[src/rtl/quant_output_packer_pkg.sv]
// quant_output_packer_pkg: shared widths, output_bits encodings and packer states.
package quant_output_packer_pkg;
  localparam int DATA_WIDTH = 32;
  localparam logic [1:0] OBITS_8 = 2'd0;
  localparam logic [1:0] OBITS_16 = 2'd1;
  localparam logic [1:0] OBITS_32 = 2'd2;
  typedef enum logic {PACK_IDLE, PACK_FILL} pack_state_e;
  function automatic logic [1:0] obits_norm(input logic [1:0] ob);
    return (ob == OBITS_8 || ob == OBITS_16) ? ob : OBITS_32;
  endfunction
endpackage

[src/rtl/quant_lane_sat.sv]
// quant_lane_sat: clamp (QUANT_PACK_SATURATE_EN) or truncate one element to the lane width,
// result zero-extended in the low bits.
module quant_lane_sat
  import quant_output_packer_pkg::*;
(
  input  logic [DATA_WIDTH-1:0] din,
  input  logic [1:0]            wsel,
`ifdef QUANT_PACK_SATURATE_EN
  output logic                  sat,
`endif
  output logic [DATA_WIDTH-1:0] lane
);
`ifdef QUANT_PACK_SATURATE_EN
  logic signed [DATA_WIDTH-1:0] s;
  logic hi8, lo8, hi16, lo16;
  assign s = $signed(din);
  assign hi8 = s > 127;
  assign lo8 = s < -128;
  assign hi16 = s > 32767;
  assign lo16 = s < -32768;
  always_comb begin
    sat = 1'b0;
    lane = din;
    if (wsel == OBITS_8) begin
      sat = hi8 || lo8;
      lane = hi8 ? DATA_WIDTH'(8'h7F) : lo8 ? DATA_WIDTH'(8'h80) : DATA_WIDTH'(din[7:0]);
    end else if (wsel == OBITS_16) begin
      sat = hi16 || lo16;
      lane = hi16 ? DATA_WIDTH'(16'h7FFF) : lo16 ? DATA_WIDTH'(16'h8000) : DATA_WIDTH'(din[15:0]);
    end
  end
`else
  always_comb
    lane = (wsel == OBITS_8) ? DATA_WIDTH'(din[7:0]) :
           (wsel == OBITS_16) ? DATA_WIDTH'(din[15:0]) : din;
`endif
endmodule

[src/rtl/quant_output_packer.sv]
// quant_output_packer: packs 8/16/32-bit quantized elements into words with byte enables.
// Optional QUANT_PACK_SATURATE_EN clamps elements to the lane range and adds sat_flag.
module quant_output_packer
  import quant_output_packer_pkg::pack_state_e;
  import quant_output_packer_pkg::PACK_IDLE;
  import quant_output_packer_pkg::PACK_FILL;
  import quant_output_packer_pkg::OBITS_8;
  import quant_output_packer_pkg::OBITS_16;
  import quant_output_packer_pkg::obits_norm;
#(
  parameter int DATA_WIDTH = quant_output_packer_pkg::DATA_WIDTH,
  parameter int BE_WIDTH = DATA_WIDTH / 8
) (
  input  logic                  clk,
  input  logic                  rst_n,
  input  logic [DATA_WIDTH-1:0] data_in,
  input  logic                  valid_in,
  output logic                  ready_in,
  input  logic                  last_in,
  input  logic [1:0]            output_bits,
  input  logic                  flush,
  output logic [DATA_WIDTH-1:0] data_out,
  output logic [BE_WIDTH-1:0]   byte_en,
  output logic                  valid_out,
  input  logic                  ready_out,
  output logic                  last_out,
`ifdef QUANT_PACK_SATURATE_EN
  output logic                  sat_flag,
`endif
  output logic                  busy
);
  pack_state_e state, state_n;
  logic [1:0] lane_idx, lane_idx_n, wsel_cur, w_eff, last_lane;
  logic [DATA_WIDTH-1:0] acc, acc_n, acc_upd, lane;
  logic [BE_WIDTH-1:0] mask, mask_n, mask_upd, lane_be;
  logic [4:0] sh;
  logic [2:0] boff;
  logic pend_flush, pend_n, accept, complete, flush_emit, load;
`ifdef QUANT_PACK_SATURATE_EN
  logic sat;
`endif
  assign ready_in = !valid_out || ready_out;
  assign accept = valid_in && ready_in;
  // Width is taken fresh only at the start of a word; mid-word changes are ignored.
  assign w_eff = (lane_idx == 2'd0) ? obits_norm(output_bits) : wsel_cur;
  assign last_lane = (w_eff == OBITS_8) ? 2'd3 : (w_eff == OBITS_16) ? 2'd1 : 2'd0;
  assign complete = accept && (lane_idx == last_lane || last_in);
  assign flush_emit = state == PACK_FILL && !accept && ready_in && (pend_flush || flush);
  assign load = complete || flush_emit;
  assign sh = {lane_idx, 3'b000} << w_eff;
  assign boff = {1'b0, lane_idx} << w_eff;
  assign lane_be = (w_eff == OBITS_8) ? BE_WIDTH'(1) : (w_eff == OBITS_16) ? BE_WIDTH'(3) : '1;
  assign acc_upd = acc | (lane << sh);
  assign mask_upd = mask | (lane_be << boff);
  assign busy = state == PACK_FILL || valid_out || pend_flush;
  quant_lane_sat u_sat (
    .din  (data_in),
    .wsel (w_eff),
`ifdef QUANT_PACK_SATURATE_EN
    .sat  (sat),
`endif
    .lane (lane)
  );
  always_comb begin
    state_n = state;
    acc_n = acc;
    mask_n = mask;
    lane_idx_n = lane_idx;
    pend_n = pend_flush || flush;
    if (complete || flush_emit) begin
      state_n = PACK_IDLE;
      acc_n = '0;
      mask_n = '0;
      lane_idx_n = 2'd0;
      pend_n = 1'b0;
    end else if (accept) begin
      state_n = PACK_FILL;
      acc_n = acc_upd;
      mask_n = mask_upd;
      lane_idx_n = lane_idx + 2'd1;
    end else if (state == PACK_IDLE) begin
      pend_n = 1'b0;
    end
  end
  always_ff @(posedge clk or negedge rst_n) begin
    if (!rst_n) begin
      state <= PACK_IDLE;
      acc <= '0;
      mask <= '0;
      lane_idx <= 2'd0;
      wsel_cur <= OBITS_8;
      pend_flush <= 1'b0;
    end else begin
      state <= state_n;
      acc <= acc_n;
      mask <= mask_n;
      lane_idx <= lane_idx_n;
      pend_flush <= pend_n;
      if (accept && lane_idx == 2'd0) wsel_cur <= w_eff;
    end
  end
  // A load only happens when ready_in is high, so a held word is never overwritten.
  always_ff @(posedge clk or negedge rst_n) begin
    if (!rst_n) begin
      data_out <= '0;
      byte_en <= '0;
      valid_out <= 1'b0;
      last_out <= 1'b0;
    end else if (load) begin
      data_out <= complete ? acc_upd : acc;
      byte_en <= complete ? mask_upd : mask;
      valid_out <= 1'b1;
      last_out <= complete && last_in;
    end else if (ready_out) begin
      valid_out <= 1'b0;
      last_out <= 1'b0;
    end
  end
`ifdef QUANT_PACK_SATURATE_EN
  always_ff @(posedge clk or negedge rst_n) begin
    if (!rst_n) sat_flag <= 1'b0;
    else sat_flag <= accept && sat;
  end
`endif
endmodule

[config.mk]
export PLATFORM = asap7
export DESIGN_NAME = quant_output_packer
export DESIGN_NICKNAME = d
export VERILOG_FILES = /design/src/rtl/quant_output_packer_pkg.sv /design/src/rtl/quant_lane_sat.sv /design/src/rtl/quant_output_packer.sv
export SDC_FILE = /design/constraint.sdc
export NUM_CORES = 1
export LEC_CHECK = 0
export BUFFER_PORTS_ARGS = -buffer_cell BUFx2_ASAP7_75t_R
export CAP_MARGIN = 10
export CORE_AREA = 1 1 12.7 12.9
export CORNER = WC
export DETAILED_ROUTE_END_ITERATION = 12
export DIE_AREA = 0 0 13.7 13.9
export PLACE_DENSITY_LB_ADDON = 0.12
export SLEW_MARGIN = 0
export SYNTH_ARGS = -nofsm -noshare
export SYNTH_HDL_FRONTEND = slang
export SYNTH_HIERARCHICAL = 1
export SYNTH_MINIMUM_KEEP_SIZE = 0
export SYNTH_SLANG_ARGS = --single-unit
[constraint.sdc]
# times in ps, capacitances in fF
create_clock -name clk -period 840 [get_ports clk]
set_input_delay 42 -clock clk [delete_from_list [all_inputs] [get_ports clk]]
set_output_delay 42 -clock clk [all_outputs]
set_load 0.5 [all_outputs]
* Word-level counts from Yosys, hierarchy flattened *
Cells that the tools add are included.

storage, ports and cells
  flip-flop bits (word level) = 80
  bits of input ports = 40
  output and inout port bits = 40
  word-level logic and storage cells = 65

operators by class
  $add $sub $neg = 1
  eq/ne operators = 3
  shift operators = 4
  mux-type cells = 24
  bitwise gates (word level) = 2
  reduce and logical (&&, ||, !) cells = 21

operator list
  cell                   number
  $mux W32               5
  $or A32 B32 Y32        1
  $shl A32 B5 Y32        1
  $mux W4                5
  $mux W2                5
  $mux W1                9
  $logic_and A1 B1 Y1    7
  $logic_or A1 B1 Y1     7
  $logic_not A2 Y1       3
  $shl A5 B2 Y5          1
  $eq A2 B1 Y1 const B   2
  $or A4 B4 Y4           1
  $reduce_bool A2 Y1     2
  $shl A4 B3 Y4          1
  $shl A2 B2 Y3          1
  $add A2 B1 Y2 const B  1
  $eq A2 B2 Y1           1
  $logic_not A1 Y1       2

* Logic depth before layout (Yosys ltp) *
Gate-level depths: netlist (run 1).

  word-level depth = 12
  gate-level depth with buffers = 10
  gate-level depth less buffers = 8

* Cells and area by module *
The synthesis (run 1) kept the hierarchy.

by module, submodules not included
  module               times used  cells an instance  area each (µm²)  seq. area each (µm²)
  quant_output_packer  1           484                70.538           30.326
  quant_lane_sat       1           34                 3.091            0.000

* Least setup slack after synthesis (run 1) *
No wires, ideal clock.

  path kind = reg-to-reg
  start = register lane_idx[0]
  end = register data_out[31]
  library setup time = 40.7 ps
  arrival time = 434.1 ps
  data required time = 799.3 ps
  path slack = 365.1 ps
  stages on the path, launching flop included = 11
  buffers on the path = 2
  clock period less this slack = 474.9 ps
  cells stage by stage = DFFASRHQNx1 BUFx4f NAND2x2 NOR2x1 NOR2x1 BUFx6f OA21x2 INVx1 OA21x2 AO32x1 OAI22x1

between the ends
  elaborated cells between the ends (all ways) = 16
  those cells by class = 2 x eq/ne; 2 x shift; 6 x mux; 1 x bitwise; 5 x reduce/logical

RTL lines
  what                      RTL line                    source
  start: declaration        quant_output_packer.sv:33   logic [1:0] lane_idx, lane_idx_n, wsel_cur, w_eff, last_lane;
  start signal: assignment  quant_output_packer.sv:97   lane_idx <= lane_idx_n;
  $logic_not A2 Y1          quant_output_packer.sv:45   assign w_eff = (lane_idx == 2'd0) ? obits_norm(output_bits) : wsel_cur;
  $mux W2                   quant_output_packer.sv:45
  net w_eff[1]              quant_output_packer.sv:33
  $logic_not A2 Y1          quant_lane_sat.sv:34        lane = (wsel == OBITS_8) ? DATA_WIDTH'(din[7:0]) :
  $mux W32                  quant_lane_sat.sv:34
  net lane[15]              quant_output_packer.sv:34   logic [DATA_WIDTH-1:0] acc, acc_n, acc_upd, lane;
  $shl A32 B5 Y32           quant_output_packer.sv:53   assign acc_upd = acc | (lane << sh);
  $or A32 B32 Y32           quant_output_packer.sv:53
  $mux W32                  quant_output_packer.sv:110  data_out <= complete ? acc_upd : acc;
  end signal: assignment    quant_output_packer.sv:110
  end: declaration          quant_output_packer.sv:22   output logic [DATA_WIDTH-1:0] data_out,

The timed path passes the listed nets, and every way through them passes these cells.
A chain may end at the register's enable or synchronous reset.

* Worst setup path in the final report (run 1) *
  start = register wsel_cur[1]
  end = register data_out[21]

between the ends
  longest elaborated chain between the ends = 8
  elaborated cells between the ends (all ways) = 15
  those cells by class = 2 x eq/ne; 2 x shift; 6 x mux; 1 x bitwise; 4 x reduce/logical

ends and longest elaborated chain
  what                                              RTL line                   source
  start: declaration                                quant_output_packer.sv:33
  start signal: assignment                          quant_output_packer.sv:99  if (accept && lane_idx == 2'd0) wsel_cur <= w_eff;
  $mux W2 (*)                                       quant_output_packer.sv:45
  branches (longest 7 deep; another with $mux W32)  n/a

Mark *: on every way between the ends.

==> results of run 1 <==
## worst max path at each step
stage                           start  cells past startpoint  slack (ps)      endpoint
after floorplan           lane_idx[0]                     10         365  data_out[31]
after global placement    wsel_cur[1]                      6         240  data_out[21]
after detailed placement  wsel_cur[1]                      6         228  data_out[23]
after CTS                 wsel_cur[1]                      6         222  data_out[23]
after global routing      wsel_cur[1]                      6         193  data_out[23]
final                     wsel_cur[1]                      6         213  data_out[21]
## synth_stat cells (4+ instances only)
master / n
AND4x1: 11
NOR2x1: 6
BUFx3: 7
DFFASRHQNx1: 80
AO21x1: 17
BUFx4f: 5
BUFx6f: 4
OR3x1: 56
AO32x1: 10
OR2x2: 4
NAND2x2: 5
INVx1: 71
OAI22x1: 35
AND3x1: 6
AND2x2: 47
AOI21x1: 16
AOI221x1: 18
OA21x2: 31
BUFx2: 26
NAND2x1: 14
OA211x2: 26
## routing by layer
| layer | wire, um | part of all wire [%] | vias up |
|---|---|---|---|
| M1 | - | - | 2017 |
| M2 | 610 | 37 | 3036 |
| M3 | 805 | 49 | 378 |
| M4 | 169 | 10 | 58 |
| M5 | 61 | 3.7 | 0 |
| M6 | 0 | 0 | 0 |
| M7 | 0 | 0 | - |
## kinds of logic after synthesis
group	share of synthesized area, %
compound gates	29.35
simple gates	18.85
buf+inv	10.55
flops	41.19
other cells	0.05941
## power by group
part	switching, mW	internal (mW)	total [mW]
Combinational	0.154	0.140	0.294
Clock	0.0296	0.0285	0.0581
Sequential	0.0372	0.136	0.173
## final cells by class
class	count	area, sq um	share of cell area, %
Timing Repair Buffer	92	6.736	8.052
Clock inverter	1	0.1021	0.1220
Clock buffer	15	1.691	2.022
Multi-Input combinational cell	318	35.49	42.42
Tie cell	80	3.499	4.183
Sequential cell	80	30.33	36.25
Inverter	74	3.310	3.956
Tap cell	86	2.508	2.998
## repair_timing
action / in CTS / in global routing
hold buffers: 6 / 1
resized for setup: 0 / 0
setup buffers: 0 / 0
hold endpoints to repair: 56 / 1
endpoints found under the setup margin: 0 / 0
## through the flow
step	util [%]	total power [mW]
final	61.78	0.5255
after global routing	61.78	0.5468
after CTS	61.72	0.5255
after detailed placement	60.08	0.4675
after global placement	60.08	0.4649
after floorplan	-	0.4269
## registers in the layout, indices dropped and copies added, names as in the netlist
register and cells:
state 1, last_out 1, lane_idx 2, wsel_cur 2
acc 32, mask 4, byte_en 4, valid_out 1
pend_flush 1, data_out 32
## worst max-delay path: cells and delay by family (launching register included)
| kind | cells | cell delay, ps |
|---|---|---|
| and+or+nand+nor | 2 | 187 |
| AOI/OAI and AO/OA | 2 | 104 |
| buffers and inverters | 2 | 150 |
| DFF | 1 | 170 |
==> results.yml, run 1 <==
outcome:
  outcome: "finished clean"
worst_setup_path:
  slowest_delay_ps: 170
  reg2reg_slack_ps: 213
  critPathCaptureType: "flip-flop"
  regToRegEndpoint: "data_out[21]"
  start_kind: "flip-flop"
  regToRegStartpoint: "wsel_cur[1]"
  path_max_fanout: 24
  r2r_cells: 6
  crit_chain: "INVx2 -> OR4x1 -> AO31x2 -> NAND2x2 -> BUFx3 -> OAI22x1"
  arrival_ps: 712
  cp.required_ps: 925
  crit_slowest_cell: "DFFASRHQNx1"
  critPathKind: "flip-flop to flip-flop"
logic_synthesis:
  syn_inst: 518
  syn_area_sq_um: 73.63
  synthTopCellsByArea: "DFFASRHQNx1, OAI22x1, OR3x1"
  synth_area_leader_cell: "DFFASRHQNx1"
  netlist.area_leader.share_pct: 41.19
  ys_async_sr_fraction_pct: 100.0
  synthFlopType: "DFFASRHQNx1"
  avgSynthCellArea_sq_um: 0.1421
  ys_ff_latch: 80
  ys_seq_area_share_pct: 41.19
  synth.distinct_cells: 36
  yosys_warnings: 33
place:
  gp_congestion: 0.5684
  placed_cell_area_sq_um: 81.36
  dp_slack_ps: 227.6
  dpl.hpwl_um: 1176
  numPortBuffers: 79
  dpl.cell_count: 723
sta:
  slew_violations: 0
  rsz0062_at_grt: "false"
  post-route-min-period_ps: 626.9
  tightest_slew_ps: 257.1
  tns_ps: 0
  clock-skew-final_ps: 6.955
  finalSetupViolations: 0
  fin_ws_ps: 213.1
  max_freq_mhz: 1595
  slew_headroom_pct: 19.66
  hold_viol_final: 0
  post-route-period-util_pct: 74.63
  whs_ps: 7.018
grt:
  grt_pass1_vias: 4976
  grt.overflow.total: 0
  m4_usage_pct: 2.688
  m3_usage_pct: 21.03
  grt.busiest_layer: "M2"
  use_m2_pct: 24.55
  grt_pass1_wl_um: 2562
  grt_start_max_net_pins: 54
  grt_use_total_pct: 10.51
detailed_routing:
  vias: 5489
  wl_per_cell_um: 2.206
  drt_iter0_markers: 123
  drcViolationCount: 0
  postRouteAntennaNets: 0
  wl_um: 1646
  drt_pass1_iterations: 4
  via_per_inst: 7.358
floorplan:
  design.die.area_sq_um: 190.4
  io_pins: 80
  design.core.area_sq_um: 135.4
  floorplan.initialDensity_pct: 54.37
  die_w_um: 13.70
  rows: 43
  die_h_um: 13.90
cts:
  cts_sinks: 80
  tritoncts: "built"
  clk_pin_slew_ps: 37
  clockBufferDepth: 2
  htreeDepth: 3
  root_buffer: "BUFx4"
  numCtsBuffers: 9
  clock_latency_ps: 94
pwr:
  ir_drop_mv: 2.069
  leakage_nw: 754.8
  power_density_mw_per_mm2: 6281
finish:
  antenna_cells: 0
  most-common-layout-cells: "BUFx2, DFFASRHQNx1, TIEHIx1, INVx1, OR3x1"
  fin_nets: 695
  drive_gt1_share_pct: 35.15
  fill_cells: 756
  final_common_cell: "BUFx2"
  fin_area_sq_um: 83.66
  layout.cells.non_filler: 746
  syn_to_final_growth_pct: 13.62
worst_hold_path:
  hold_path_class: "primary input to asynchronous set/reset pin"
job:
  max-cap-violations: 0
Power figures use the tool's default switching activity.
==> run 2, diff against run 1 <==
- ABC_AREA: not set -> 1
- CORE_AREA: 1 1 12.7 12.9 -> 1 1 13.5 13.7
- DIE_AREA: 0 0 13.7 13.9 -> 0 0 14.5 14.7
- clock period: 840 -> 580 ps (I/O delays scaled with it)
==> results.yml, run 2 <==
worst_setup_path:
  start_kind: "flip-flop"
  reg2reg_slack_ps: 24
  arrival_ps: 620
  regToRegEndpoint: "acc[20]"
  critPathCaptureType: "flip-flop"
  crit_slowest_cell: "DFFASRHQNx1"
  critPathKind: "flip-flop to flip-flop"
  crit_chain: "BUFx3 -> AOI21x1 -> NOR2x2 -> NOR2x2 -> INVx1 -> AOI21x1 -> NAND3x2 -> BUFx6f -> OAI21x1"
  crit_end: "acc[20]"
  slowest_delay_ps: 135
  cp.required_ps: 644
  startpoint: "lane_idx[0]"
  r2r_cells: 9
  regToRegStartpoint: "lane_idx[0]"
  path_max_fanout: 15
sta:
  post-route-min-period_ps: 555.9
  clock-skew-final_ps: 6.962
  slew_headroom_pct: 21.73
  finalSetupViolations: 0
  fin_ws_ps: 24.14
  rsz0062_at_grt: "false"
  tns_ps: 0
  slew_violations: 0
  post-route-period-util_pct: 95.84
  max_freq_mhz: 1799
  tightest_slew_ps: 250.5
  hold_viol_final: 0
place:
  numPortBuffers: 79
  gp_congestion: 0.5419
  dp_slack_ps: 5.962
  dpl.hpwl_um: 1312
  placed_cell_area_sq_um: 91.97
grt:
  use_m2_pct: 23.11
  grt_pass1_wl_um: 2766
  grt_start_max_net_pins: 61
  m3_usage_pct: 21.31
  grt.overflow.total: 0
  grt_pass1_vias: 5591
  m4_usage_pct: 1.861
  grt.busiest_layer: "M2"
  grt_use_total_pct: 10.20
cts:
  tritoncts: "built"
  htreeDepth: 3
  clock_latency_ps: 95
  clk_pin_slew_ps: 37
  cts_sinks: 80
  root_buffer: "BUFx4"
  numCtsBuffers: 9
  clockBufferDepth: 2
floorplan:
  io_pins: 80
  die_w_um: 14.50
  die_h_um: 14.70
  design.die.area_sq_um: 213.2
  rows: 46
  floorplan.initialDensity_pct: 53.73
  design.core.area_sq_um: 154.9
logic_synthesis:
  synth_area_leader_cell: "DFFASRHQNx1"
  synthTopCellsByArea: "DFFASRHQNx1, OAI21x1, AOI21x1"
  avgSynthCellArea_sq_um: 0.1254
  synth.distinct_cells: 28
  syn_inst: 664
  yosys_warnings: 33
  ys_seq_area_share_pct: 36.43
  yosys-top-cells-count: "INVx1, OAI21x1, DFFASRHQNx1"
  ys_async_sr_fraction_pct: 100.0
  synthFlopType: "DFFASRHQNx1"
  post-synth-top-count-cell: "INVx1"
  syn_area_sq_um: 83.24
  ys_ff_latch: 80
  netlist.area_leader.share_pct: 36.43
detailed_routing:
  wl_um: 1741
  m2_length_um: 644
  vias: 5925
  drt_iter0_markers: 119
  drcViolationCount: 0
  drt_pass1_iterations: 4
  postRouteAntennaNets: 0
  wl_per_cell_um: 1.899
  via_per_inst: 6.461
  wl_m3_um: 901
  wl_m4_um: 131
finish:
  fin_nets: 861
  reg.largest.list: "acc (32), data_out (32)"
  drive_gt1_share_pct: 25.94
  syn_to_final_growth_pct: 14.26
  antenna_cells: 0
  final_common_cell: "INVx1"
  most-common-layout-cells: "INVx1, BUFx2, OAI21x1, DFFASRHQNx1, TIEHIx1"
  fin_area_sq_um: 95.11
  fin_util_pct: 61.39
outcome:
  outcome: "finished clean"
pwr:
  leakage_nw: 901.8
  p_total_uw: 923.1
  p_seq_share_pct: 25.5
  internal_power_uw: 473.2
  netSwitchingPower_uw: 449.0
  power_density_mw_per_mm2: 9706
  ir_drop_mv: 2.800
  clkPwrFrac_pct: 9.3
  netSwitchingFraction_pct: 48.64
  comb_power_share_pct: 65.3
worst_hold_path:
  hold_path_class: "primary input to flip-flop"
  holdCritStartpoint: "data_in[7]"
job:
  max-cap-violations: 0
run 2: worst min-delay path by stage:
stage	cells after the start	endpoint
after CTS	4	data_out[6]
final	4	acc[23]
after floorplan	0	acc[0]
after global placement	3	last_out
after detailed placement	3	last_out
after global routing	4	acc[6]
run 2: layout make-up:
| class | instances | area [sq um] |
|---|---|---|
| sequential | 80 | 30.33 |
| multi-input combinational | 403 | 41.96 |
| fill | 864 | 59.82 |
| clock buffer | 12 | 1.502 |
| inverter | 133 | 6.007 |
| tie | 80 | 3.499 |
| clock inverter | 3 | 0.2770 |
| timing repair buffer | 114 | 8.850 |
| tap | 92 | 2.683 |
run 2: cell families after synthesis:
family | count (synthesis) | share of synthesized area (%)
buf+inv | 180 | 13.10
simple gates | 230 | 26.96
xor+xnor | 1 | 0.1927
compound gates | 172 | 23.26
flops | 80 | 36.43
other cells | 1 | 0.05255
run 2: layer usage:
metal / vias up / part of all wire [%]
M7: - / 0
M6: 0 / 0
M5: 0 / 3.6
M4: 64 / 7.5
M3: 323 / 52
M2: 3240 / 37
M1: 2298 / -
run 2: critical path: cells and delay by family (launching register included):
kind	cells	cell delay [ps]
buffers and inverters	3	132
AND/OR/NAND/NOR	3	134
flip-flops	1	135
AO/OA/AOI/OAI	3	116
run 2: timing repair:
action / in CTS / in global routing
setup buffers: 0 / 4
setup endpoints to repair: 0 / 20
hold endpoints to repair: 56 / 0
hold buffers: 12 / 0
run 2: power by group through the flow:
stage | sequential [mW] | clock, mW | combinational, mW
after CTS | 0.236 | 0.0864 | 0.598
after floorplan | 0.230 | 0 | 0.535
after global routing | 0.239 | 0.0905 | 0.634
final | 0.235 | 0.0854 | 0.603
after global placement | 0.238 | 0 | 0.588
after detailed placement | 0.239 | 0 | 0.595
run 2: per-stage QoR:
| stage | cells | hold WS (ps) |
|---|---|---|
| after global routing | 917 | 0.2802 |
| after global placement | 886 | 77.80 |
| after CTS | 913 | 0.9732 |
| after floorplan | 743 | 0.7522 |
| after detailed placement | 886 | 78.85 |
| final | 917 | 3.712 |
==> run 3, diff against run 2 <==
- CORE_AREA: 1 1 13.5 13.7 -> 1 1 13 13.2
- DIE_AREA: 0 0 14.5 14.7 -> 0 0 14 14.2
==> results.yml, run 3 (same netlist as run 2, synthesis figures left out) <==
outcome:
  outcome: "finished with violations"
  violations: "negative hold slack"
cts:
  root_buffer: "BUFx4"
  clockBufferDepth: 2
  cts_resized: 0
  htreeDepth: 3
  clock_latency_ps: 94
  tritoncts: "built"
  clk_pin_slew_ps: 38
  cts_sinks: 80
  numCtsBuffers: 9
detailed_routing:
  wl_um: 1724
  m2_length_um: 626
  postRouteAntennaNets: 0
  vias: 6067
  drt_pass1_iterations: 4
  wl_m4_um: 155
  via_per_inst: 6.652
  drcViolationCount: 0
  wl_per_cell_um: 1.890
  wl_m3_um: 880
  drt_iter0_markers: 140
sta:
  post-route-min-period_ps: 562.6
  tns_ps: 0
  post-route-period-util_pct: 97.00
  tightest_slew_ps: 264.9
  finalSetupViolations: 0
  slew_headroom_pct: 17.20
  slew_violations: 0
  rsz0062_at_grt: "false"
  hold_viol_final: 1
  whs_ps: -3.349
  clock-skew-final_ps: 5.440
  max_freq_mhz: 1778
finish:
  most-common-layout-cells: "INVx1, BUFx2, OAI21x1, DFFASRHQNx1, TIEHIx1"
  layout.cells.non_filler: 912
  fill_cells: 809
  syn_to_final_growth_pct: 14.00
  reg.largest.list: "acc (32), data_out (32)"
  antenna_cells: 0
  multi_input_area_sq_um: 41.96
  seq_area_sq_um: 30.33
  fin_nets: 859
  drive_gt1_share_pct: 25.85
  final_common_cell: "INVx1"
worst_setup_path:
  crit_chain: "BUFx2 -> AOI21x1 -> AOI21x1 -> NAND2x1 -> AOI21x1 -> AOI21x1 -> BUFx6f -> BUFx2 -> NAND3x1 -> NAND2x1"
  crit_slowest_cell: "DFFASRHQNx1"
  cp.buffers_inverters: 3
  cpMostUsedCell: "AOI21x1"
  critPathCaptureType: "flip-flop"
  reg2reg_slack_ps: 17
  arrival_ps: 629
  crit_family: "buffers and inverters"
  path_max_fanout: 24
  critPathKind: "flip-flop to flip-flop"
  cp.required_ps: 646
  slowest_delay_ps: 134
  start_kind: "flip-flop"
pwr:
  comb_power_share_pct: 65.0
  power_density_mw_per_mm2: 9687
  clkPwrFrac_pct: 9.5
  internal_power_uw: 472.0
  ir_drop_mv: 2.792
  netSwitchingFraction_pct: 48.55
  leakage_nw: 900.9
  p_seq_share_pct: 25.5
  netSwitchingPower_uw: 446.2
floorplan:
  design.core.area_sq_um: 141.8
  rows: 44
  io_pins: 80
  die_h_um: 14.20
  floorplan.initialDensity_pct: 58.71
  die_w_um: 14
  design.die.area_sq_um: 198.8
grt:
  grt_pass1_wl_um: 2792
  grt_start_max_net_pins: 61
  grt.overflow.total: 0
  grt_pass1_vias: 5679
  grt_use_total_pct: 11.07
worst_hold_path:
  hold_path_class: "primary input to asynchronous set/reset pin"
place:
  dpl.hpwl_um: 1294
  dpl.cell_count: 883
  gp_congestion: 0.5631
  numPortBuffers: 79
job:
  max-cap-violations: 0
-- run 3: changes by cell type in the layout (fill, tap and decap cells not counted) --
cell | before | now
INVx4 | 2 | 1
INVx2 | 4 | 5
BUFx5 | 2 | 3
BUFx2 | 101 | 102
BUFx3 | 6 | 3
-- run 3: final timing paths --
path / startpoint / end / depth (start not counted)
worst min-delay path: rst_n / data_out[25] / 2
worst max register to register: lane_idx[0] / data_out[2] / 10
min in group clk: data_in[4] / data_out[20] / 4
worst max-delay path: lane_idx[0] / data_out[2] / 10
worst min register to register: data_out[13] / data_out[13] / 1
max in group asynchronous: rst_n / acc[8] / 3
-- run 3: worst register-to-register path: stages, from the launching register on --
cell and delay [ps]:
DFFASRHQNx1 134, BUFx2 66, AOI21x1 26, AOI21x1 25, NAND2x1 29, AOI21x1 21
AOI21x1 62, BUFx6f 70, BUFx2 58, NAND3x1 19, NAND2x1 25
-- run 3: through the flow --
stage | instance area [sq um] | total power [mW] | utilization (%) | setup WS (ps) | hold slack [ps]
5_1_grt | 94.89 | 0.9592 | 66.93 | 1.400 | 1.655
3_3_place_gp | 92.10 | 0.8239 | 64.96 | 35.76 | 77.90
2_1_floorplan | 86.69 | 0.7649 | - | 104.7 | 0.7522
4_1_cts | 94.81 | 0.9212 | 66.88 | 22.91 | 0.8704
3_5_place_dp | 92.10 | 0.8343 | 64.96 | 26.35 | 78.11
6_report | 94.89 | 0.9192 | 66.93 | 17.41 | -3.349
-- run 3: area by class of cell --
type | count | share of cell area [%]
Clock buffer | 13 | 1.659
Sequential cell | 80 | 31.96
Tap cell | 88 | 2.704
Multi-Input combinational cell | 403 | 44.22
Clock inverter | 3 | 0.2766
Timing Repair Buffer | 112 | 9.173
Tie cell | 80 | 3.688
Inverter | 133 | 6.315
-- run 3: power by group through the flow --
| stage | clock, mW | combinational, mW | sequential, mW |
|---|---|---|---|
| 3_5_place_dp | 0 | 0.597 | 0.238 |
| 6_report | 0.0873 | 0.597 | 0.235 |
| 2_1_floorplan | 0 | 0.535 | 0.230 |
| 4_1_cts | 0.0878 | 0.599 | 0.234 |
| 5_1_grt | 0.0921 | 0.630 | 0.238 |
| 3_3_place_gp | 0 | 0.588 | 0.236 |
-- run 3: what timing repair did --
item,in CTS,in global routing
setup buffers,0,0
hold endpoints to repair,67,1
hold buffers,12,1
-- run 3: routing by layer --
layer  up-vias  track usage, %  part of all wire [%]
M5           0           3.417                   3.5
M1        2295               -                     -
M3         387           23.15                    51
M2        3315           25.17                    36
M7           -               0                     0
M4          70           2.105                   9.0
M6           0               0                     0
